### src/rtl/alu_pkg.sv
// Shared encodings for the ALU issue path: ALU op codes, MIPS opcode/funct
// constants, and the payload carried from decode to the ALU.
package alu_pkg;

    localparam logic [3:0] ALU_AND  = 4'h0;
    localparam logic [3:0] ALU_OR   = 4'h1;
    localparam logic [3:0] ALU_XOR  = 4'h2;
    localparam logic [3:0] ALU_NOR  = 4'h3;
    localparam logic [3:0] ALU_ADDU = 4'h4;
    localparam logic [3:0] ALU_SUBU = 4'h5;
    localparam logic [3:0] ALU_ADD  = 4'h6;
    localparam logic [3:0] ALU_SUB  = 4'h7;
    localparam logic [3:0] ALU_SLL  = 4'h8;
    localparam logic [3:0] ALU_SLLV = 4'h9;
    localparam logic [3:0] ALU_SRL  = 4'hA;
    localparam logic [3:0] ALU_SRLV = 4'hB;
    localparam logic [3:0] ALU_SLT  = 4'hC;
    localparam logic [3:0] ALU_SLTU = 4'hD;
    localparam logic [3:0] ALU_CLO  = 4'hE;
    localparam logic [3:0] ALU_CLZ  = 4'hF;

    localparam logic [5:0] OPC_SPECIAL  = 6'h00;
    localparam logic [5:0] OPC_SPECIAL2 = 6'h1C;

    localparam logic [5:0] FN_SLL  = 6'h00;
    localparam logic [5:0] FN_SRL  = 6'h02;
    localparam logic [5:0] FN_SLLV = 6'h04;
    localparam logic [5:0] FN_SRLV = 6'h06;
    localparam logic [5:0] FN_ADD  = 6'h20;
    localparam logic [5:0] FN_ADDU = 6'h21;
    localparam logic [5:0] FN_SUB  = 6'h22;
    localparam logic [5:0] FN_SUBU = 6'h23;
    localparam logic [5:0] FN_AND  = 6'h24;
    localparam logic [5:0] FN_OR   = 6'h25;
    localparam logic [5:0] FN_XOR  = 6'h26;
    localparam logic [5:0] FN_NOR  = 6'h27;
    localparam logic [5:0] FN_SLT  = 6'h2A;
    localparam logic [5:0] FN_SLTU = 6'h2B;
    localparam logic [5:0] FN_CLZ  = 6'h20;
    localparam logic [5:0] FN_CLO  = 6'h21;

    typedef struct packed {
        logic [3:0]  op;
        logic [31:0] a;
        logic [31:0] b;
    } alu_issue_t;

endpackage

### src/rtl/alu_op_decode.sv
// Combinational opcode/funct decode to ALU op code plus operand selection.
module alu_op_decode
    import alu_pkg::*;
(
    input  logic [5:0]  opcode,
    input  logic [5:0]  funct,
    input  logic [4:0]  shamt,
    input  logic [31:0] rs_val,
    input  logic [31:0] rt_val,
    output logic [3:0]  op,
    output logic [31:0] a,
    output logic [31:0] b,
    output logic        illegal
);

    always_comb begin
        op      = ALU_AND;
        a       = rs_val;
        b       = rt_val;
        illegal = 1'b0;
        if (opcode == OPC_SPECIAL) begin
            case (funct)
                FN_AND:  op = ALU_AND;
                FN_OR:   op = ALU_OR;
                FN_XOR:  op = ALU_XOR;
                FN_NOR:  op = ALU_NOR;
                FN_ADDU: op = ALU_ADDU;
                FN_SUBU: op = ALU_SUBU;
                FN_ADD:  op = ALU_ADD;
                FN_SUB:  op = ALU_SUB;
                FN_SLT:  op = ALU_SLT;
                FN_SLTU: op = ALU_SLTU;
                FN_SLL:  begin op = ALU_SLL;  a = rt_val; b = {27'b0, shamt};       end
                FN_SRL:  begin op = ALU_SRL;  a = rt_val; b = {27'b0, shamt};       end
                FN_SLLV: begin op = ALU_SLLV; a = rt_val; b = {27'b0, rs_val[4:0]}; end
                FN_SRLV: begin op = ALU_SRLV; a = rt_val; b = {27'b0, rs_val[4:0]}; end
                default: illegal = 1'b1;
            endcase
        end else if (opcode == OPC_SPECIAL2) begin
            case (funct)
                FN_CLO:  begin op = ALU_CLO; b = '0; end
                FN_CLZ:  begin op = ALU_CLZ; b = '0; end
                default: illegal = 1'b1;
            endcase
        end else begin
            illegal = 1'b1;
        end
    end

endmodule

### src/rtl/alu_operand_issue.sv
// Issue stage in front of the ALU: decode, output register plus one skid
// entry behind a registered in_ready, and a saturating illegal-op counter.
module alu_operand_issue
    import alu_pkg::*;
#(
    parameter int TAG_W = 4,
    parameter int CNT_W = 16
) (
    input  logic             clk,
    input  logic             rst_n,
    input  logic             flush,
    input  logic             in_valid,
    output logic             in_ready,
    input  logic [5:0]       in_opcode,
    input  logic [5:0]       in_funct,
    input  logic [4:0]       in_shamt,
    input  logic [31:0]      in_rs_val,
    input  logic [31:0]      in_rt_val,
    input  logic [TAG_W-1:0] in_tag,
    output logic             out_valid,
    input  logic             out_ready,
    output logic [3:0]       out_op,
    output logic [31:0]      out_a,
    output logic [31:0]      out_b,
    output logic [TAG_W-1:0] out_tag,
    output logic             illegal_pulse,
    output logic [CNT_W-1:0] illegal_count
);

    alu_issue_t       dec, out_q, out_d, skid_q, skid_d;
    logic [TAG_W-1:0] out_tag_q, out_tag_d, skid_tag_q, skid_tag_d;
    logic             out_vld_q, out_vld_d, skid_vld_q, skid_vld_d;
    logic             dec_illegal, acc, push, out_free;

    alu_op_decode u_dec (
        .opcode  (in_opcode),
        .funct   (in_funct),
        .shamt   (in_shamt),
        .rs_val  (in_rs_val),
        .rt_val  (in_rt_val),
        .op      (dec.op),
        .a       (dec.a),
        .b       (dec.b),
        .illegal (dec_illegal)
    );

    assign acc      = in_valid & in_ready;
    assign push     = acc & ~dec_illegal;
    assign out_free = ~out_vld_q | out_ready;

    // in_ready high implies the skid is empty, so push never meets a full skid.
    always_comb begin
        out_d      = out_q;
        out_tag_d  = out_tag_q;
        out_vld_d  = out_vld_q;
        skid_d     = skid_q;
        skid_tag_d = skid_tag_q;
        skid_vld_d = skid_vld_q;
        if (flush) begin
            out_vld_d  = 1'b0;
            skid_vld_d = 1'b0;
        end else if (out_free) begin
            if (skid_vld_q) begin
                out_d      = skid_q;
                out_tag_d  = skid_tag_q;
                out_vld_d  = 1'b1;
                skid_vld_d = 1'b0;
            end else if (push) begin
                out_d     = dec;
                out_tag_d = in_tag;
                out_vld_d = 1'b1;
            end else begin
                out_vld_d = 1'b0;
            end
        end else if (push) begin
            skid_d     = dec;
            skid_tag_d = in_tag;
            skid_vld_d = 1'b1;
        end
    end

    always_ff @(posedge clk or negedge rst_n) begin
        if (!rst_n) begin
            out_q         <= '0;
            out_tag_q     <= '0;
            out_vld_q     <= 1'b0;
            skid_q        <= '0;
            skid_tag_q    <= '0;
            skid_vld_q    <= 1'b0;
            in_ready      <= 1'b1;
            illegal_pulse <= 1'b0;
            illegal_count <= '0;
        end else begin
            out_q         <= out_d;
            out_tag_q     <= out_tag_d;
            out_vld_q     <= out_vld_d;
            skid_q        <= skid_d;
            skid_tag_q    <= skid_tag_d;
            skid_vld_q    <= skid_vld_d;
            in_ready      <= ~skid_vld_d;
            illegal_pulse <= acc & dec_illegal & ~flush;
            if (acc && dec_illegal && !flush && illegal_count != {CNT_W{1'b1}})
                illegal_count <= illegal_count + 1'b1;
        end
    end

    assign out_valid = out_vld_q;
    assign out_op    = out_q.op;
    assign out_a     = out_q.a;
    assign out_b     = out_q.b;
    assign out_tag   = out_tag_q;

endmodule
### config.mk
export PLATFORM = ihp-sg13g2
export DESIGN_NAME = alu_operand_issue
export DESIGN_NICKNAME = d
export VERILOG_FILES = /design/src/rtl/alu_pkg.sv /design/src/rtl/alu_op_decode.sv /design/src/rtl/alu_operand_issue.sv
export SDC_FILE = /design/constraint.sdc
export NUM_CORES = 1
export LEC_CHECK = 0
export BUFFER_PORTS_ARGS = -buffer_cell sg13g2_buf_2
export CORE_MARGIN = 18
export CORE_UTILIZATION = 40
export DETAILED_ROUTE_END_ITERATION = 8
export GPL_TIMING_DRIVEN = 0
export PLACE_DENSITY = 0.67
export SLEW_MARGIN = 20
export SYNTH_ARGS = -nofsm -noshare
export SYNTH_HDL_FRONTEND = slang
export SYNTH_SLANG_ARGS = --single-unit
### constraint.sdc
create_clock -name clk -period 1.7 [get_ports clk]
set_input_delay 0.255 -clock clk [delete_from_list [all_inputs] [get_ports clk]]
set_output_delay 0.255 -clock clk [all_outputs]
set_load 0.1 [all_outputs]
### ihp-sg13g2_excerpts/config.mk
# Some lines of ihp-sg13g2/config.mk
# The design's config.mk overrides what is set with ?=.
export DONT_USE_CELLS += \
sg13g2_lgcp_1 \
sg13g2_sighold \
sg13g2_slgcp_1 \
sg13g2_dfrbp_2
export MIN_ROUTING_LAYER    ?= Metal2
export MAX_ROUTING_LAYER    ?= Metal5
### ihp-sg13g2_excerpts/tech.lef
# Some lines of ihp-sg13g2/lef/sg13g2_tech.lef
LAYER Metal2
  TYPE ROUTING ;
  DIRECTION VERTICAL ;
  PITCH 0.48 ;
  WIDTH 0.20 ;
END Metal2
LAYER Metal3
  TYPE ROUTING ;
  DIRECTION HORIZONTAL ;
  PITCH 0.42 ;
  WIDTH 0.20 ;
END Metal3
LAYER Metal4
  TYPE ROUTING ;
  DIRECTION VERTICAL ;
  PITCH 0.48 ;
  WIDTH 0.20 ;
END Metal4
LAYER Metal5
  TYPE ROUTING ;
  DIRECTION HORIZONTAL ;
  PITCH 0.42 ;
  WIDTH 0.20 ;
END Metal5
# Some lines of ihp-sg13g2/lef/sg13g2_stdcell.lef
SITE CoreSite
  CLASS CORE ;
  SIZE 0.48 BY 3.78 ;
END CoreSite
### ihp-sg13g2_excerpts/setRC.tcl
# Some lines of ihp-sg13g2/setRC.tcl
# kohm/um and pF/um, for estimates until the routed wires are extracted.
set_layer_rc -layer Metal2 -resistance 2.53519E-03 -capacitance 1.69121E-04
set_layer_rc -layer Metal3 -resistance 1.54329E-03 -capacitance 1.82832E-04
set_layer_rc -layer Metal4 -resistance 6.31424E-04 -capacitance 1.66454E-04
set_layer_rc -layer Metal5 -resistance 6.84051E-04 -capacitance 8.57431E-05
set_wire_rc -signal -resistance 2.07259E-03 -capacitance 1.73072E-04
set_wire_rc -clock -resistance 2.48603E-03 -capacitance 1.44812E-04
### ihp-sg13g2_excerpts/cells.lib
/* An excerpt, not the whole library; the values are those that the flow read. It holds, for a
   selection of cell families, the type with the most instances after synthesis of run 1. Some cells
   of the worst setup path after synthesis of run 1 are included. Delay tables are given for some
   arcs of that path, cut to the rows and columns near its slews and loads. Of an arc's conditions,
   only those that set its delay on the path are kept. Everything else is left out. */
/* ihp-sg13g2/lib/sg13g2_stdcell_typ_1p20V_25C.lib */
library (sg13g2_stdcell_typ_1p20V_25C) {
  delay_model : table_lookup;
  capacitive_load_unit (1,pf);
  leakage_power_unit : "1pW";
  time_unit : "1ns";
  voltage_unit : "1V";
  input_threshold_pct_fall : 50;
  input_threshold_pct_rise : 50;
  nom_temperature : 25;
  nom_voltage : 1.2;
  output_threshold_pct_fall : 50;
  output_threshold_pct_rise : 50;
  slew_lower_threshold_pct_fall : 20;
  slew_lower_threshold_pct_rise : 20;
  slew_upper_threshold_pct_fall : 80;
  slew_upper_threshold_pct_rise : 80;
  operating_conditions (sg13g2_stdcell_typ_1p20V_25C) {
    process : 1;
    temperature : 25;
    voltage : 1.2;
  }
  lu_table_template (TIMING_DELAY_7x7ds1) {
    variable_1 : input_net_transition;
    variable_2 : total_output_net_capacitance;
  }
  cell (sg13g2_and4_1) {
    area : 14.5152;
    pin (X) {
      direction : "output";
      function : "(A*B*C*D)";
      timing () {
        related_pin : "C";
        timing_sense : positive_unate;
        timing_type : combinational;
        cell_rise (TIMING_DELAY_7x7ds1) {
          index_1 ("0.0186, 0.0966, 0.174, 0.3294, 0.6408, 1.263");
          index_2 ("0.001, 0.0234");
          values ( \
            "0.135677, 0.218892", \
            "0.163985, 0.247489", \
            "0.185561, 0.270213", \
            "0.219531, 0.307341", \
            "0.270197, 0.363509", \
            "0.337828, 0.445484" \
          );
        }
      }
    }
    pin (A) {
      direction : "input";
      capacitance : 0.00236977;
      rise_capacitance : 0.0023564;
      fall_capacitance : 0.00238314;
    }
    pin (B) {
      direction : "input";
      capacitance : 0.00249579;
      rise_capacitance : 0.00253026;
      fall_capacitance : 0.00246131;
    }
    pin (C) {
      direction : "input";
      capacitance : 0.00249119;
      rise_capacitance : 0.00253497;
      fall_capacitance : 0.00244741;
    }
    pin (D) {
      direction : "input";
      capacitance : 0.00249915;
      rise_capacitance : 0.00255237;
      fall_capacitance : 0.00244592;
    }
  }
  cell (sg13g2_buf_1) {
    area : 7.2576;
    pin (X) {
      direction : "output";
      function : "A";
      timing () {
        related_pin : "A";
        timing_sense : positive_unate;
        timing_type : combinational;
        cell_rise (TIMING_DELAY_7x7ds1) {
          index_1 ("0.0186, 0.0966");
          index_2 ("0.001, 0.0234");
          values ( \
            "0.0497009, 0.115315", \
            "0.0829743, 0.149228" \
          );
        }
        cell_fall (TIMING_DELAY_7x7ds1) {
          index_1 ("0.0186, 0.0966");
          index_2 ("0.001, 0.0234, 0.039");
          values ( \
            "0.0526983, 0.107891, 0.142774", \
            "0.0854813, 0.142136, 0.177085" \
          );
        }
      }
    }
    pin (A) {
      direction : "input";
      capacitance : 0.00226339;
      rise_capacitance : 0.00229273;
      fall_capacitance : 0.00223405;
    }
  }
  cell (sg13g2_dfrbpq_1) {
    area : 48.9888;
    cell_leakage_power : 510.516;
    pin (Q) {
      direction : "output";
      function : "IQ";
      timing () {
        related_pin : "CLK";
        timing_sense : non_unate;
        timing_type : rising_edge;
        cell_rise (TIMING_DELAY_7x7ds1) {
          index_1 ("0.0186, 0.0966, 0.174");
          index_2 ("0.108, 0.18, 0.3");
          values ( \
            "0.456284, 0.655461, 0.98727", \
            "0.494267, 0.693571, 1.02603", \
            "0.519756, 0.718981, 1.05283" \
          );
        }
      }
    }
    pin (CLK) {
      direction : "input";
      capacitance : 0.00276968;
      rise_capacitance : 0.00296935;
      fall_capacitance : 0.00253673;
    }
    pin (D) {
      direction : "input";
      capacitance : 0.00141962;
      rise_capacitance : 0.00140953;
      fall_capacitance : 0.00142972;
    }
    pin (RESET_B) {
      direction : "input";
      capacitance : 0.00508666;
      rise_capacitance : 0.00509659;
      fall_capacitance : 0.00507838;
    }
    ff (IQ,IQN) {
      clear : "RESET_B'";
      clocked_on : "CLK";
      next_state : "D";
    }
  }
  cell (sg13g2_mux2_1) {
    area : 18.144;
    cell_leakage_power : 246.339;
    pin (X) {
      direction : "output";
      function : "(!S*A0)+(S*A1)";
    }
    pin (A0) {
      direction : "input";
      capacitance : 0.00278055;
      rise_capacitance : 0.00282301;
      fall_capacitance : 0.00273808;
    }
    pin (A1) {
      direction : "input";
      capacitance : 0.00288461;
      rise_capacitance : 0.0029269;
      fall_capacitance : 0.00284232;
    }
    pin (S) {
      direction : "input";
      capacitance : 0.00505031;
      rise_capacitance : 0.00509659;
      fall_capacitance : 0.00500403;
    }
  }
  cell (sg13g2_nand2_1) {
    area : 7.2576;
    cell_leakage_power : 81.2456;
    pin (Y) {
      direction : "output";
      function : "!(A*B)";
    }
    pin (A) {
      direction : "input";
      capacitance : 0.00288593;
      rise_capacitance : 0.00292764;
      fall_capacitance : 0.00284422;
    }
    pin (B) {
      direction : "input";
      capacitance : 0.00297812;
      rise_capacitance : 0.00309603;
      fall_capacitance : 0.0028602;
    }
  }
  cell (sg13g2_nand2b_2) {
    area : 14.5152;
    pin (Y) {
      direction : "output";
      function : "!(!A_N*B)";
      timing () {
        related_pin : "B";
        timing_sense : negative_unate;
        timing_type : combinational;
        cell_fall (TIMING_DELAY_7x7ds1) {
          index_1 ("0.0186, 0.0966");
          index_2 ("0.001, 0.0468");
          values ( \
            "0.0274965, 0.129096", \
            "0.0485484, 0.170376" \
          );
        }
      }
    }
    pin (A_N) {
      direction : "input";
      capacitance : 0.00219968;
      rise_capacitance : 0.00223209;
      fall_capacitance : 0.00216728;
    }
    pin (B) {
      direction : "input";
      capacitance : 0.00561566;
      rise_capacitance : 0.00570838;
      fall_capacitance : 0.00552294;
    }
  }
  cell (sg13g2_nand4_1) {
    area : 10.8864;
    pin (Y) {
      direction : "output";
      function : "!(A*B*C*D)";
      timing () {
        related_pin : "D";
        timing_sense : negative_unate;
        timing_type : combinational;
        cell_rise (TIMING_DELAY_7x7ds1) {
          index_1 ("0.0186, 0.0966");
          index_2 ("0.001, 0.0234");
          values ( \
            "0.0341768, 0.100116", \
            "0.0675785, 0.143957" \
          );
        }
      }
    }
    pin (A) {
      direction : "input";
      capacitance : 0.00287103;
      rise_capacitance : 0.00290247;
      fall_capacitance : 0.00283958;
    }
    pin (B) {
      direction : "input";
      capacitance : 0.00301034;
      rise_capacitance : 0.00310698;
      fall_capacitance : 0.00291369;
    }
    pin (C) {
      direction : "input";
      capacitance : 0.00302907;
      rise_capacitance : 0.00313842;
      fall_capacitance : 0.00291972;
    }
    pin (D) {
      direction : "input";
      capacitance : 0.00299934;
      rise_capacitance : 0.00312127;
      fall_capacitance : 0.00287742;
    }
  }
  cell (sg13g2_o21ai_1) {
    area : 9.072;
    cell_leakage_power : 126.64;
    pin (Y) {
      direction : "output";
      function : "!((A1+A2)*B1)";
    }
    pin (A1) {
      direction : "input";
      capacitance : 0.00337155;
      rise_capacitance : 0.00346418;
      fall_capacitance : 0.00327892;
    }
    pin (A2) {
      direction : "input";
      capacitance : 0.0033406;
      rise_capacitance : 0.00352754;
      fall_capacitance : 0.00315366;
    }
    pin (B1) {
      direction : "input";
      capacitance : 0.00320963;
      rise_capacitance : 0.00329962;
      fall_capacitance : 0.00311964;
    }
  }
  cell (sg13g2_xnor2_1) {
    area : 14.5152;
    pin (Y) {
      direction : "output";
      function : "!(A^B)";
      timing () {
        related_pin : "B";
        timing_sense : positive_unate;
        timing_type : combinational;
        when : "A";
        cell_rise (TIMING_DELAY_7x7ds1) {
          index_1 ("0.0186, 0.0966");
          index_2 ("0.001, 0.0234");
          values ( \
            "0.0680719, 0.134896", \
            "0.100331, 0.168662" \
          );
        }
      }
    }
    pin (A) {
      direction : "input";
      capacitance : 0.00562179;
      rise_capacitance : 0.00565498;
      fall_capacitance : 0.0055886;
    }
    pin (B) {
      direction : "input";
      capacitance : 0.00508831;
      rise_capacitance : 0.00510961;
      fall_capacitance : 0.00506701;
    }
  }
}
Use of the excerpt's cells after synthesis of run 1
{"cell": "dfrbpq_1", "count": 164, "area_um2": 8034.2}
{"cell": "nand2_1", "count": 158, "area_um2": 1146.7}
{"cell": "o21ai_1", "count": 144, "area_um2": 1306.4}
{"cell": "mux2_1", "count": 65, "area_um2": 1179.4}
{"cell": "buf_1", "count": 17, "area_um2": 123.4}
{"cell": "xnor2_1", "count": 14, "area_um2": 203.2}
{"cell": "nand4_1", "count": 5, "area_um2": 54.4}
{"cell": "and4_1", "count": 3, "area_um2": 43.5}
{"cell": "nand2b_2", "count": 1, "area_um2": 14.5}
{"cell": "types not in the excerpt (25)", "count": 280, "area_um2": 2960.5}
{"cell": "total", "count": 851, "area_um2": 15066.2}

Worst setup path after synthesis of run 1, arc by arc
No wires, ideal clock.
{"block": "synth_path_start", "path_type": "register to register", "launch_clock_arrival_ns": 0.0000}
{"cell": "dfrbpq_1", "pins": "CLK->Q", "edges": "rise->rise", "input_transition_ns": 0.0000, "fanout": 4, "output_load_pF": 0.1111, "cell_delay_ns": 0.4558, "t_out_ns": 0.4558}
{"cell": "and4_1", "pins": "C->X", "edges": "rise->rise", "input_transition_ns": 0.4547, "fanout": 3, "output_load_pF": 0.0088, "cell_delay_ns": 0.2712, "t_out_ns": 0.7270}
{"cell": "and4_1", "pins": "C->X", "edges": "rise->rise", "input_transition_ns": 0.0714, "fanout": 1, "output_load_pF": 0.0023, "cell_delay_ns": 0.1596, "t_out_ns": 0.8866}
{"cell": "buf_1", "pins": "A->X", "edges": "rise->rise", "input_transition_ns": 0.0482, "fanout": 5, "output_load_pF": 0.0182, "cell_delay_ns": 0.1128, "t_out_ns": 0.9994}
{"cell": "nand2b_2", "pins": "B->Y", "edges": "rise->fall", "input_transition_ns": 0.0832, "fanout": 6, "output_load_pF": 0.0168, "cell_delay_ns": 0.0857, "t_out_ns": 1.0851}
{"cell": "and3_1", "pins": "C->X", "edges": "fall->fall", "input_transition_ns": 0.0714, "fanout": 1, "output_load_pF": 0.0022, "cell_delay_ns": 0.0984, "t_out_ns": 1.1836}
{"cell": "buf_1", "pins": "A->X", "edges": "fall->fall", "input_transition_ns": 0.0308, "fanout": 6, "output_load_pF": 0.0172, "cell_delay_ns": 0.0979, "t_out_ns": 1.2814}
{"cell": "nand4_1", "pins": "D->Y", "edges": "fall->rise", "input_transition_ns": 0.0618, "fanout": 1, "output_load_pF": 0.0051, "cell_delay_ns": 0.0658, "t_out_ns": 1.3473}
{"cell": "xnor2_1", "pins": "B->Y", "edges": "rise->rise", "input_transition_ns": 0.0944, "fanout": 1, "output_load_pF": 0.0014, "cell_delay_ns": 0.1007, "t_out_ns": 1.4480}
{"block": "synth_capture", "arrival_time_ns": 1.4480, "required_time_ns": 1.5612, "path_slack_ns": 0.1132}

==> summary.md, run 1 <==
| Metric | Value |
|---|---|
| Outcome | `finished, violations left` |
| Failing checks | `max-fanout violations` |
| CTS tree | `done` |
| Layout cell share with drive strength beyond 1 | `approximately a quarter` |
| Synth unique cells | `34` |
| Largest net degree at the start of global routing | `17` |
| Period utilization | `about 95%` |
| Final Hold Viols | `0` |
| Power Total | `a little over 10 mW` |
| Power per cell area | `545.1 nW/µm²` |
| Clk root buf | `buf_8` |
| Cts bufs inserted | `between 40 and 50` |
| Worst skew pair latency | `about 0.38 ns` |
| WP data arrival | `~1.9 ns` |
| Post-layout min period | `around 1.6 ns` |
| CP Capture Type | `register` |
| Startpoint types | `primary input` |
| Synthesized Nets | `between 900 and 1000` |
| Post-synthesis register bit count | `~160` |
| Metal4 routed WL | `just under 800 µm` |
| Synthesized area | `15070 µm²` |
| Crit path buffers/inverters | `6` |
| Clock slew at reported path FFs | `around 0.030 ns` |
| Num rows | `51` |
| # clock sinks | `~160` |
| Max_cap viols | `0` |
| Buffers on Ports | `175` |
| Postcts setup bufs | `0` |
| R2R Path Start | `in_ready` |
| Initial Util | `approximately two fifths` |
| Total die area | `around 53000 µm²` |
| Max-fanout violation count | `1` |
| Crit path max-delay family | `buffers and inverters` |
| Core Area | `approximately 37000 µm²` |
| Critical path's slowest cell | `nor4_2` |
| DP Wirelength | `approximately 30000 µm` |
| Avg WL per Cell | `~32 µm` |
| Worst hold path class | `primary input to register` |
| Setup violators final | `0` |
| Die height | `between 200 and 250 µm` |
| Rel. slew slack | `around 83%` |
| Mapped Cells | `approximately 850` |
| Max frequency | `~620 MHz` |
| Ant. Diodes | `0` |
| Metal3 WL | `approximately 18000 µm` |
| DRC viols | `0` |
| Ys Warns | `1` |
| DRT Wirelength | `between 30000 and 40000 µm` |
| Drt initial violations | `304` |
| WS Path Type | `primary input to register` |
| Hold Buf Count CTS | `0` |
| Fillers | `2129` |
| RePlAce Congestion | `0.5470` |
| Avg Vias per Cell | `6.095` |
| Critical path peak fanout | `8` |
| HP Start | `flush` |
| FF+latch area | `8034 µm²` |
| Crit-path cells | `buf_2 > or3_2 > buf_8 > nor4_2 > buf_8 > buf_2 > buf_8 > buf_1 > nor2b_1 > a21oi_1 > mux2_1 > o21ai_1` |
| Clk buf depth | `3` |
| Crit path launch | `in_opcode[5]` |
| Critical Path RT | `1.95 ns` |
| ANT nets after route | `0` |
| Initial antenna violation count | `0` |
| Grt total ovfl | `0` |
| Hold slack | `around 0.036 ns` |
| Die X | `approximately 230 µm` |
| First-pass GRT wire length | `55790 µm` |
| Design Area, Final | `about 19000 µm²` |
| Slew Viols, Final | `0` |
| Average size of a mapped cell | `around 18 µm²` |
| Placed inst area | `around 17000 µm²` |
| Final Skew | `0.01299 ns` |
| VDD IR max | `9.561 mV` |
| Well Taps | `0` |
| Leakage | `approximately 1300 nW` |
| Metal2 wire length | `around 19000 µm` |
| Top-level port count | `about 180` |
| TritonRoute pass-1 iters | `5` |
| Via count of the first global-routing pass | `~7500` |
| Worst-margin pin slew | `roughly 0.44 ns` |
| Via count | `between 7000 and 8000` |
| P&R area growth vs syn | `25.07%` |
| Seq/Total Area, Yosys | `around 53%` |
| Final net count | `between 1000 and 1500` |
| H-tree depth | `5` |
| Total global-route track usage | `approximately a tenth` |
| Worst path most repeated cell | `buf_8` |
| Critical Path Max Stage Delay | `0.23 ns` |
| Multi-input logic area | `between 5000 and 6000 µm²` |
power breakdown:
part           switching (mW)  internal (mW)
combinational           0.560          0.235
sequential             0.0572           5.33
clock                    1.30           2.80
total                    1.91           8.36
metal layers:
layer	GRT usage (%)	share of wire, %	vias up
Metal1	-	-	3629
Metal3	15.71	47	112
Metal5	0	0	-
Metal4	0.1321	2.1	0
Metal2	22.27	51	3353
state kept, by name, summed over array words and instances (netlist names):
signal / cells
in_ready: 1
skid_vld_q: 1
out_a: 32
out_op: 4
illegal_count: 16
out_valid: 1
illegal_pulse: 1
out_tag: 4
skid_q: 68
skid_tag_q: 4
out_b: 32
through the flow:
stage	util (%)	cells	setup TNS, ns	worst slack (ns)
after CTS	50.43	1164	0	0.0006424
after floorplan	-	851	0	0.1132
final	50.53	1164	0	0.08414
after detailed placement	46.31	1111	-40.94	-0.4935
after global placement	44.66	1026	-136.42	-0.8895
after global routing	50.53	1164	-0.0004210	-0.0004210
kinds of logic (layout without fill, tap and decap cells):
logic type / Yosys count / count (layout) / synth area share, %
buf+inv: 113 / 426 / 8.394
flops: 164 / 164 / 53.33
simple gates: 285 / 285 / 15.88
xor+xnor: 14 / 14 / 1.349
mux: 65 / 65 / 7.828
compound gates: 210 / 210 / 13.22
cell usage after synthesis (all sizes together):
cell,count,area share [%]
a22oi,15,1.1
nor2b,50,3.0
and2,7,0.42
nand3b,1,0.084
nand3,18,1.1
a221oi,7,0.67
nor4,3,0.36
nand2b,7,0.46
xnor2,14,1.3
a21oi,41,2.5
a21o,3,0.25
nor3,5,0.35
or4,2,0.19
or2,2,0.13
buf,67,6.7
o21ai,144,8.7
mux2,65,7.8
nor2,15,0.72
nand4,5,0.36
nand2,158,7.6
inv,46,1.7
dfrbpq,164,53
and4,3,0.29
or3,7,0.64
and3,2,0.17
repair_timing:
| action | in CTS | in global routing |
|---|---|---|
| setup endpoints to repair | 50 | 89 |
| resized for setup | 3 | 19 |
| pin swaps | 0 | 1 |
placed cells by master, fill, tap and decap left out, types with 4 or more instances in the layout:
master    instances
nor2_1           15
a22oi_1          15
nand2_1         158
buf_1            82
and2_1            7
nand4_1           5
buf_4            20
buf_16           16
buf_8            56
o21ai_1         144
dfrbpq_1        164
mux2_1           65
or3_2             4
nand2b_1          5
inv_1            50
xnor2_1          14
nor3_1            4
a221oi_1          7
a21oi_1          39
nor2b_1          50
buf_2           202
nand3_1          18
worst paths after layout:
path                              end  slack (ns)  cells after the start
max                         out_a[19]        0.08                     12
min                         out_valid        0.04                      2
min in group asynchronous  skid_q[13]        0.42                      3
max reg2reg                  out_a[2]        0.13                     10
min reg2reg                  out_a[9]        0.28                      2
max in group asynchronous    out_b[9]        0.60                      5
area by class of cell:
cell class / count / share of cell area [%]
Inverter: 46 / 1.329
Clock inverter: 4 / 0.1155
Sequential cell: 164 / 42.63
Clock buffer: 49 / 7.982
Timing Repair Buffer: 260 / 11.92
Buffer: 67 / 5.382
Multi-Input combinational cell: 574 / 30.64
Power figures use the tool's default switching activity.
==> run 2, diff against run 1 <==
CORE_MARGIN = 24   (was 18)
clock period = 1.9 ns   (was 1.7 ns; I/O delays follow)
==> run 2 against run 1 <==
Effect of this change:
- largest power group unchanged
- flip-flop and latch count is the same
- critical endpoint is now out_a[29]
- core utilization grew 0.74 points
- sequential share of layout area grew 0.12 points
- largest cell class unchanged
- die area grew 11%
- routed wire length grew 4.4%
- the flow still finishes with violations (max-fanout violations)
==> summary.md, run 2 (synthesized netlist as in run 1, its figures left out) <==
| Metric | Value |
|---|---|
| Setup WS post-layout | `0.1781 ns (was 0.08414 ns)` |
| Critical Path Max Stage Delay | `0.22 ns (was 0.23 ns)` |
| Max frequency | `slightly below 600 MHz` |
| Worst hold path class | `primary input to register (unchanged)` |
| Ant. Diodes | `0 (unchanged)` |
| CP Capture Type | `register (unchanged)` |
| Slew Viols, Final | `0 (unchanged)` |
| Most frequent cells in the layout | `buf_2 (185), dfrbpq_1 (164), nand2_1 (158) (was buf_2 (202), dfrbpq_1 (164), nand2_1 (158))` |
| Pre-CTS setup slack | `-0.3589 ns (was -0.4935 ns)` |
| Design Area, Final | `18790 µm² (was 18840 µm²)` |
| Max-fanout violation count | `1 (unchanged)` |
| Final Hold Viols | `0 (unchanged)` |
| Die X | `242.1 µm (was 230.1 µm)` |
| Die height | `242.1 µm (was 230.1 µm)` |
| RePlAce Congestion | `0.5407 (was 0.5470)` |
| P_sw | `1.727 mW (was 1.913 mW)` |
| RSZ-0062 raised after global routing | `no` |
| Internal power | `7.478 mW (was 8.358 mW)` |
| First-pass GRT wire length | `57450 µm (was 55790 µm)` |
| Avg Vias per Cell | `6.113 (was 6.095)` |
| DRC viols | `0 (unchanged)` |
| Postcts setup bufs | `0 (unchanged)` |
| Post-layout min period | `1.722 ns` |
| Layout cell share with drive strength beyond 1 | `24.68% (was 26.29%)` |
| Well Taps | `0 (unchanged)` |
| Crit path buffers/inverters | `6 (unchanged)` |
| Power per cell area | `489.9 nW/µm² (was 545.1 nW/µm²)` |
| Final std cells w/o fill | `1163 (was 1164)` |
| Fillers | `2101 (was 2129)` |
| Crit path max-delay family | `buffers and inverters (unchanged)` |
| Sw frac | `18.76% (was 18.62%)` |
| Grt total ovfl | `0 (unchanged)` |
| Cts bufs inserted | `49 (unchanged)` |
| Period utilization | `between 90% and 100%` |
| Leakage | `1240 nW (was 1283 nW)` |
| Critical path's slowest cell | `buf_1 (was nor4_2)` |
| Drt initial violations | `375 (was 304)` |
| WP data arrival | `1.97 ns (was 1.87 ns)` |
| H-tree depth | `5 (unchanged)` |
| Largest net degree at the start of global routing | `17 (unchanged)` |
| Clock Power Share | `40.0% (was 39.9%)` |
| Via count of the first global-routing pass | `7580 (was 7534)` |
| DRT Wirelength | `39220 µm (was 37570 µm)` |
| Placed cell count | `1110 (was 1111)` |
| Max reg flops | `68 (unchanged)` |
| Via count | `7110 (was 7094)` |
| Failing checks | `max-fanout violations (unchanged)` |
| Commonest non-fill, non-tap cell in the layout | `buf_2 (unchanged)` |
| Setup violators final | `0 (unchanged)` |
| Reg with most FFs | `skid_q (unchanged)` |
| FF+latch area | `8034 µm² (unchanged)` |
| # clock sinks | `164 (unchanged)` |
| Final net count | `1251 (was 1252)` |
| Clk root buf | `buf_8 (unchanged)` |
| Sequential power share | `52.3% (was 52.4%)` |
| ANT nets after route | `0 (unchanged)` |
| WS Path Type | `primary input to register (unchanged)` |
| Comb power frac | `7.7% (about the same)` |
| Rel. slew slack | `83.26% (was 82.56%)` |
| Top-level port count | `181 (unchanged)` |
| Critical Path RT | `2.15 ns (was 1.95 ns)` |
| Setup TNS | `0 ns (unchanged)` |
| Num rows | `50 (was 51)` |
| Final Skew | `0.006816 ns (was 0.01299 ns)` |
| Util after Layout | `51.28% (was 50.53%)` |
| Worst path most repeated cell | `buf_8 (unchanged)` |
| Worst skew pair latency | `0.37 ns (was 0.38 ns)` |
| Clk buf depth | `3 (unchanged)` |
| Hold slack | `0.06852 ns (was 0.03616 ns)` |
| Critical path peak fanout | `8 (unchanged)` |
| CTS tree | `done (unchanged)` |
| Initial antenna violation count | `0 (unchanged)` |
| Max_cap viols | `0 (unchanged)` |
| Multi-input logic area | `5768 µm² (was 5773 µm²)` |
| DP Wirelength | `31530 µm (was 30030 µm)` |
| Placed inst area | `17260 µm² (was 17270 µm²)` |
| Core Area | `36650 µm² (was 37290 µm²)` |
| Total global-route track usage | `8.791% (was 9.366%)` |
| Post-CTS Resized | `0 (was 3)` |
| Worst-margin pin slew | `0.4197 ns (was 0.4374 ns)` |
| Initial Util | `41.11% (was 40.40%)` |
| VDD IR max | `11.64 mV (was 9.561 mV)` |
| Buffers on Ports | `175 (unchanged)` |
| Total die area | `58600 µm² (was 52940 µm²)` |
| Outcome | `finished, violations left (unchanged)` |
| Power Total | `9.207 mW (was 10.27 mW)` |
| Hold Buf Count CTS | `0 (unchanged)` |
| Startpoint types | `primary input (unchanged)` |
| Crit-path cells | `buf_8 > buf_1 > or3_1 > nor4_2 > buf_8 > buf_2 > buf_8 > buf_1 > nor2b_1 > a21oi_1 > mux2_1 > o21ai_1 (was buf_2 > or3_2 > buf_8 > nor4_2 > buf_8 > buf_2 > buf_8 > buf_1 > nor2b_1 > a21oi_1 > mux2_1 > o21ai_1)` |
| P&R area growth vs syn | `24.74% (was 25.07%)` |
| Avg WL per Cell | `33.72 µm (was 32.28 µm)` |
| TritonRoute pass-1 iters | `4 (was 5)` |
| Clock slew at reported path FFs | `0.03 ns (about the same)` |
## run 2: cell types whose count changed in the layout (fill, tap and decap cells not counted), sizes merged
cell | previous run | this run
buf | 376 | 375
## run 2: worst reg2reg max path: stages, from the launching register on
cell and delay, ns:
dfrbpq_1 0.18, nand2b_1 0.11, or3_2 0.19, a221oi_1 0.14
o21ai_1 0.10, buf_4 0.12, buf_8 0.09, buf_2 0.19
buf_8 0.13, buf_1 0.19, o21ai_1 0.13
## run 2: final cells by class
class                           count  share of cell area (%)
Multi-Input combinational cell    574                   30.69
Sequential cell                   164                   42.75
Clock buffer                       49                   8.003
Buffer                             67                   5.397
Timing Repair Buffer              259                   11.71
Inverter                           46                   1.332
Clock inverter                      4                  0.1159
## run 2: layer usage
metal	vias up	wire length (µm)	global-route usage, %
Metal3	95	18330	14.77
Metal2	3381	20240	20.87
Metal1	3634	-	-
Metal5	-	0	0
Metal4	0	648	0.1412
## run 2: path summary, 6_finish.rpt
path	start	endpoint	slack, ns	depth (start not counted)
setup / recovery	in_funct[3]	out_a[29]	0.18	12
hold / removal	flush	out_valid	0.07	2
setup reg to reg	in_ready	out_a[12]	0.19	10
hold reg to reg	out_a[18]	out_a[18]	0.28	2
max in group asynchronous	rst_n	skid_q[11]	0.83	5
min in group asynchronous	rst_n	skid_q[55]	0.44	3
## run 2: power groups by stage
stage / logic [mW] / registers (mW) / clock network (mW)
2_1_floorplan: 0.173 / 5.14 / 0
3_3_place_gp: 0.682 / 4.87 / 0
3_5_place_dp: 0.709 / 4.86 / 0
4_1_cts: 0.712 / 4.82 / 3.70
5_1_grt: 0.747 / 4.82 / 3.86
6_report: 0.707 / 4.81 / 3.68
==> run 3, diff against run 2 <==
CORE_MARGIN = not set   (was 24)
HOLD_SLACK_MARGIN = 0.15   (was not set)
PLACE_DENSITY = 0.63   (was 0.67)
==> run 3 against run 2 <==
Effect of this change:
- the run still ends with max-fanout violations unresolved
- non-clock buffer count grew 38
- cell area grew 3.2%
- via count grew 0.45%
- clock power is essentially flat
- register-to-register slack gained 0.02 ns
- largest cell class unchanged
- core utilization grew 1.8 points
- maximum frequency shrank 0.87%
- clock skew grew 0.0016 ns
- critical endpoint is now skid_q[62]
- clock-buffer cell count is the same
- first-iteration DRC count shrank 17%
- sequential share of layout area shrank 1.3 points
==> summary.md, run 3 (synthesized netlist as in run 1, its figures left out) <==
| Metric | Value |
|---|---|
| Final net count | `1289 (was 1251)` |
| First-pass GRT wire length | `55610 µm (was 57450 µm)` |
| Clock slew at reported path FFs | `0.03 ns (about the same)` |
| Final Hold Viols | `0 (unchanged)` |
| VDD IR max | `22.07 mV (was 11.64 mV)` |
| ANT nets after route | `0 (unchanged)` |
| Metal3 WL | `17240 µm (was 18330 µm)` |
| Design Area, Final | `19400 µm² (was 18790 µm²)` |
| Critical Path RT | `2.13 ns (was 2.15 ns)` |
| # clock sinks | `164 (unchanged)` |
| CTS tree | `done (unchanged)` |
| Clk buf depth | `3 (unchanged)` |
| Initial Util | `41.21% (was 41.11%)` |
| Cts bufs inserted | `49 (unchanged)` |
| Avg Vias per Cell | `5.947 (was 6.113)` |
| FF+latch area | `8034 µm² (unchanged)` |
| Highest metal used | `Metal4 (unchanged)` |
| Postcts setup bufs | `0 (unchanged)` |
| Initial antenna violation count | `0 (unchanged)` |
| Die height | `229.1 µm (was 242.1 µm)` |
| Placed inst area | `17280 µm² (was 17260 µm²)` |
| Grt total ovfl | `0 (unchanged)` |
| Largest net degree at the start of global routing | `17 (unchanged)` |
| Buffers on Ports | `175 (unchanged)` |
| Max-fanout violation count | `1 (unchanged)` |
| Total global-route track usage | `9.414% (was 8.791%)` |
| Multi-input logic area | `5768 µm² (unchanged)` |
| DRC viols | `0 (unchanged)` |
| RePlAce Congestion | `0.5351 (was 0.5407)` |
| DRT Wirelength | `37380 µm (was 39220 µm)` |
| Layout cell share with drive strength beyond 1 | `23.90% (was 24.68%)` |
| Comb power frac | `8.1% (was 7.7%)` |
| Sw frac | `18.49% (was 18.76%)` |
| Worst hold path class | `primary input to register (unchanged)` |
| RSZ-0062 raised after global routing | `no (unchanged)` |
| Top-level port count | `181 (unchanged)` |
| Well Taps | `0 (unchanged)` |
| Metal2 wire length | `19310 µm (was 20240 µm)` |
| DP Wirelength | `29600 µm (was 31530 µm)` |
| Failing checks | `max-fanout violations (unchanged)` |
| Rel. slew slack | `83.04% (was 83.26%)` |
| Max reg flops | `68 (unchanged)` |
| Avg WL per Cell | `31.12 µm (was 33.72 µm)` |
| WS Path Type | `primary input to register (unchanged)` |
| Ant. Diodes | `0 (unchanged)` |
| Drt initial violations | `312 (was 375)` |
| WP data arrival | `1.96 ns (was 1.97 ns)` |
| Most frequent cells in the layout | `buf_2 (185), dfrbpq_1 (164), nand2_1 (158) (unchanged)` |
| Max frequency | `575.7 MHz (was 580.8 MHz)` |
| Period utilization | `91.42% (was 90.62%)` |
| Die X | `229.1 µm (was 242.1 µm)` |
| Setup violators final | `0 (unchanged)` |
| P&R area growth vs syn | `28.73% (was 24.74%)` |
| Total die area | `52480 µm² (was 58600 µm²)` |
| Metal4 routed WL | `833 µm (was 648 µm)` |
| H-tree depth | `5 (unchanged)` |
| Commonest non-fill, non-tap cell in the layout | `buf_2 (unchanged)` |
| Fillers | `2041 (was 2101)` |
| Final Skew | `0.008389 ns (was 0.006816 ns)` |
| Util after Layout | `53.05% (was 51.28%)` |
| Via count | `7142 (was 7110)` |
| Worst skew pair latency | `0.37 ns (about the same)` |
| Sequential power share | `52.2% (was 52.3%)` |
| Clk root buf | `buf_8 (unchanged)` |
| Max_cap viols | `0 (unchanged)` |
| Leakage | `1214 nW (was 1240 nW)` |
| Power per cell area | `475.5 nW/µm² (was 489.9 nW/µm²)` |
| Clock Power Share | `39.6% (was 40.0%)` |
| Via count of the first global-routing pass | `7651 (was 7580)` |
| Num rows | `50 (unchanged)` |
| Post-layout min period | `1.737 ns (was 1.722 ns)` |
| Reg with most FFs | `skid_q (unchanged)` |
| P_sw | `1.705 mW (was 1.727 mW)` |
| TritonRoute pass-1 iters | `5 (was 4)` |
| Outcome | `finished, violations left (unchanged)` |
| Core Area | `36560 µm² (was 36650 µm²)` |
| Worst-margin pin slew | `0.4253 ns (was 0.4197 ns)` |
| Internal power | `7.516 mW (was 7.478 mW)` |
| Startpoint types | `primary input (unchanged)` |
| Critical path peak fanout | `8 (unchanged)` |
| Slew Viols, Final | `0 (unchanged)` |
| CP Capture Type | `register (unchanged)` |
-- run 3: changes by cell type in the layout (fill, tap and decap cells not counted), sizes merged --
cell / before / now
buf: 375 / 377
dlygate4sd3: 0 / 36
-- run 3: path summary, 6_finish.rpt --
kind	cells after the start	startpoint	slack, ns	to
max	11	out_ready	0.16	skid_q[62]
min in group asynchronous	3	rst_n	0.49	illegal_count[9]
max reg2reg	10	in_ready	0.21	out_b[7]
min reg2reg	2	out_a[18]	0.28	out_a[18]
min	4	in_funct[4]	0.17	skid_q[66]
max in group asynchronous	5	rst_n	0.78	out_tag[1]
-- run 3: power groups by stage --
| stage | Combinational (mW) | Clock [mW] | Sequential (mW) |
|---|---|---|---|
| after global routing | 0.795 | 3.84 | 4.82 |
| after detailed placement | 0.709 | 0 | 4.86 |
| after floorplan | 0.173 | 0 | 5.14 |
| after CTS | 0.756 | 3.68 | 4.82 |
| final | 0.751 | 3.65 | 4.82 |
| after global placement | 0.684 | 0 | 4.88 |
-- run 3: layout make-up --
| cell class | count | area share (%) |
|---|---|---|
| inverters | 46 | 1.291 |
| flip-flops and latches | 164 | 41.42 |
| plain buffers | 67 | 5.229 |
| clock buffers | 49 | 7.755 |
| clock inverters | 4 | 0.1123 |
| repair buffers | 297 | 14.45 |
| multi-input cells | 574 | 29.74 |
-- run 3: timing repair --
item	4_1_cts	5_1_grt
endpoints found under the setup margin	0	34
gates resized for setup	0	2
hold endpoints to repair	37	0
hold buffers	36	0
-- run 3: layer usage --
layer / global-route usage, % / vias to the layer above
Metal5: 0 / -
Metal4: 0.08321 / 0
Metal1: - / 3707
Metal2: 22.60 / 3310
Metal3: 15.62 / 125
-- run 3: critical path: stages --
cell	delay (ns)
dlygate4sd3_1	0.37
buf_2	0.08
nor2b_1	0.10
nand2b_1	0.11
or4_1	0.18
buf_1	0.09
buf_4	0.08
buf_1	0.20
buf_4	0.15
buf_1	0.18
o21ai_1	0.14
-- run 3: per-stage QoR --
stage / setup slack (ns) / hold slack (ns) / setup TNS, ns / power (mW) / instances
floorplan: 0.3132 / 0.2625 / 0 / 5.318 / 851
global placement: -0.7361 / 0.2707 / -109.76 / 5.559 / 1026
detailed placement: -0.3250 / 0.2760 / -19.23 / 5.565 / 1112
CTS: 0.04245 / 0.1578 / 0 / 9.254 / 1201
global route: 0.04184 / 0.1600 / 0 / 9.461 / 1201
finish: 0.1630 / 0.1700 / 0 / 9.222 / 1201
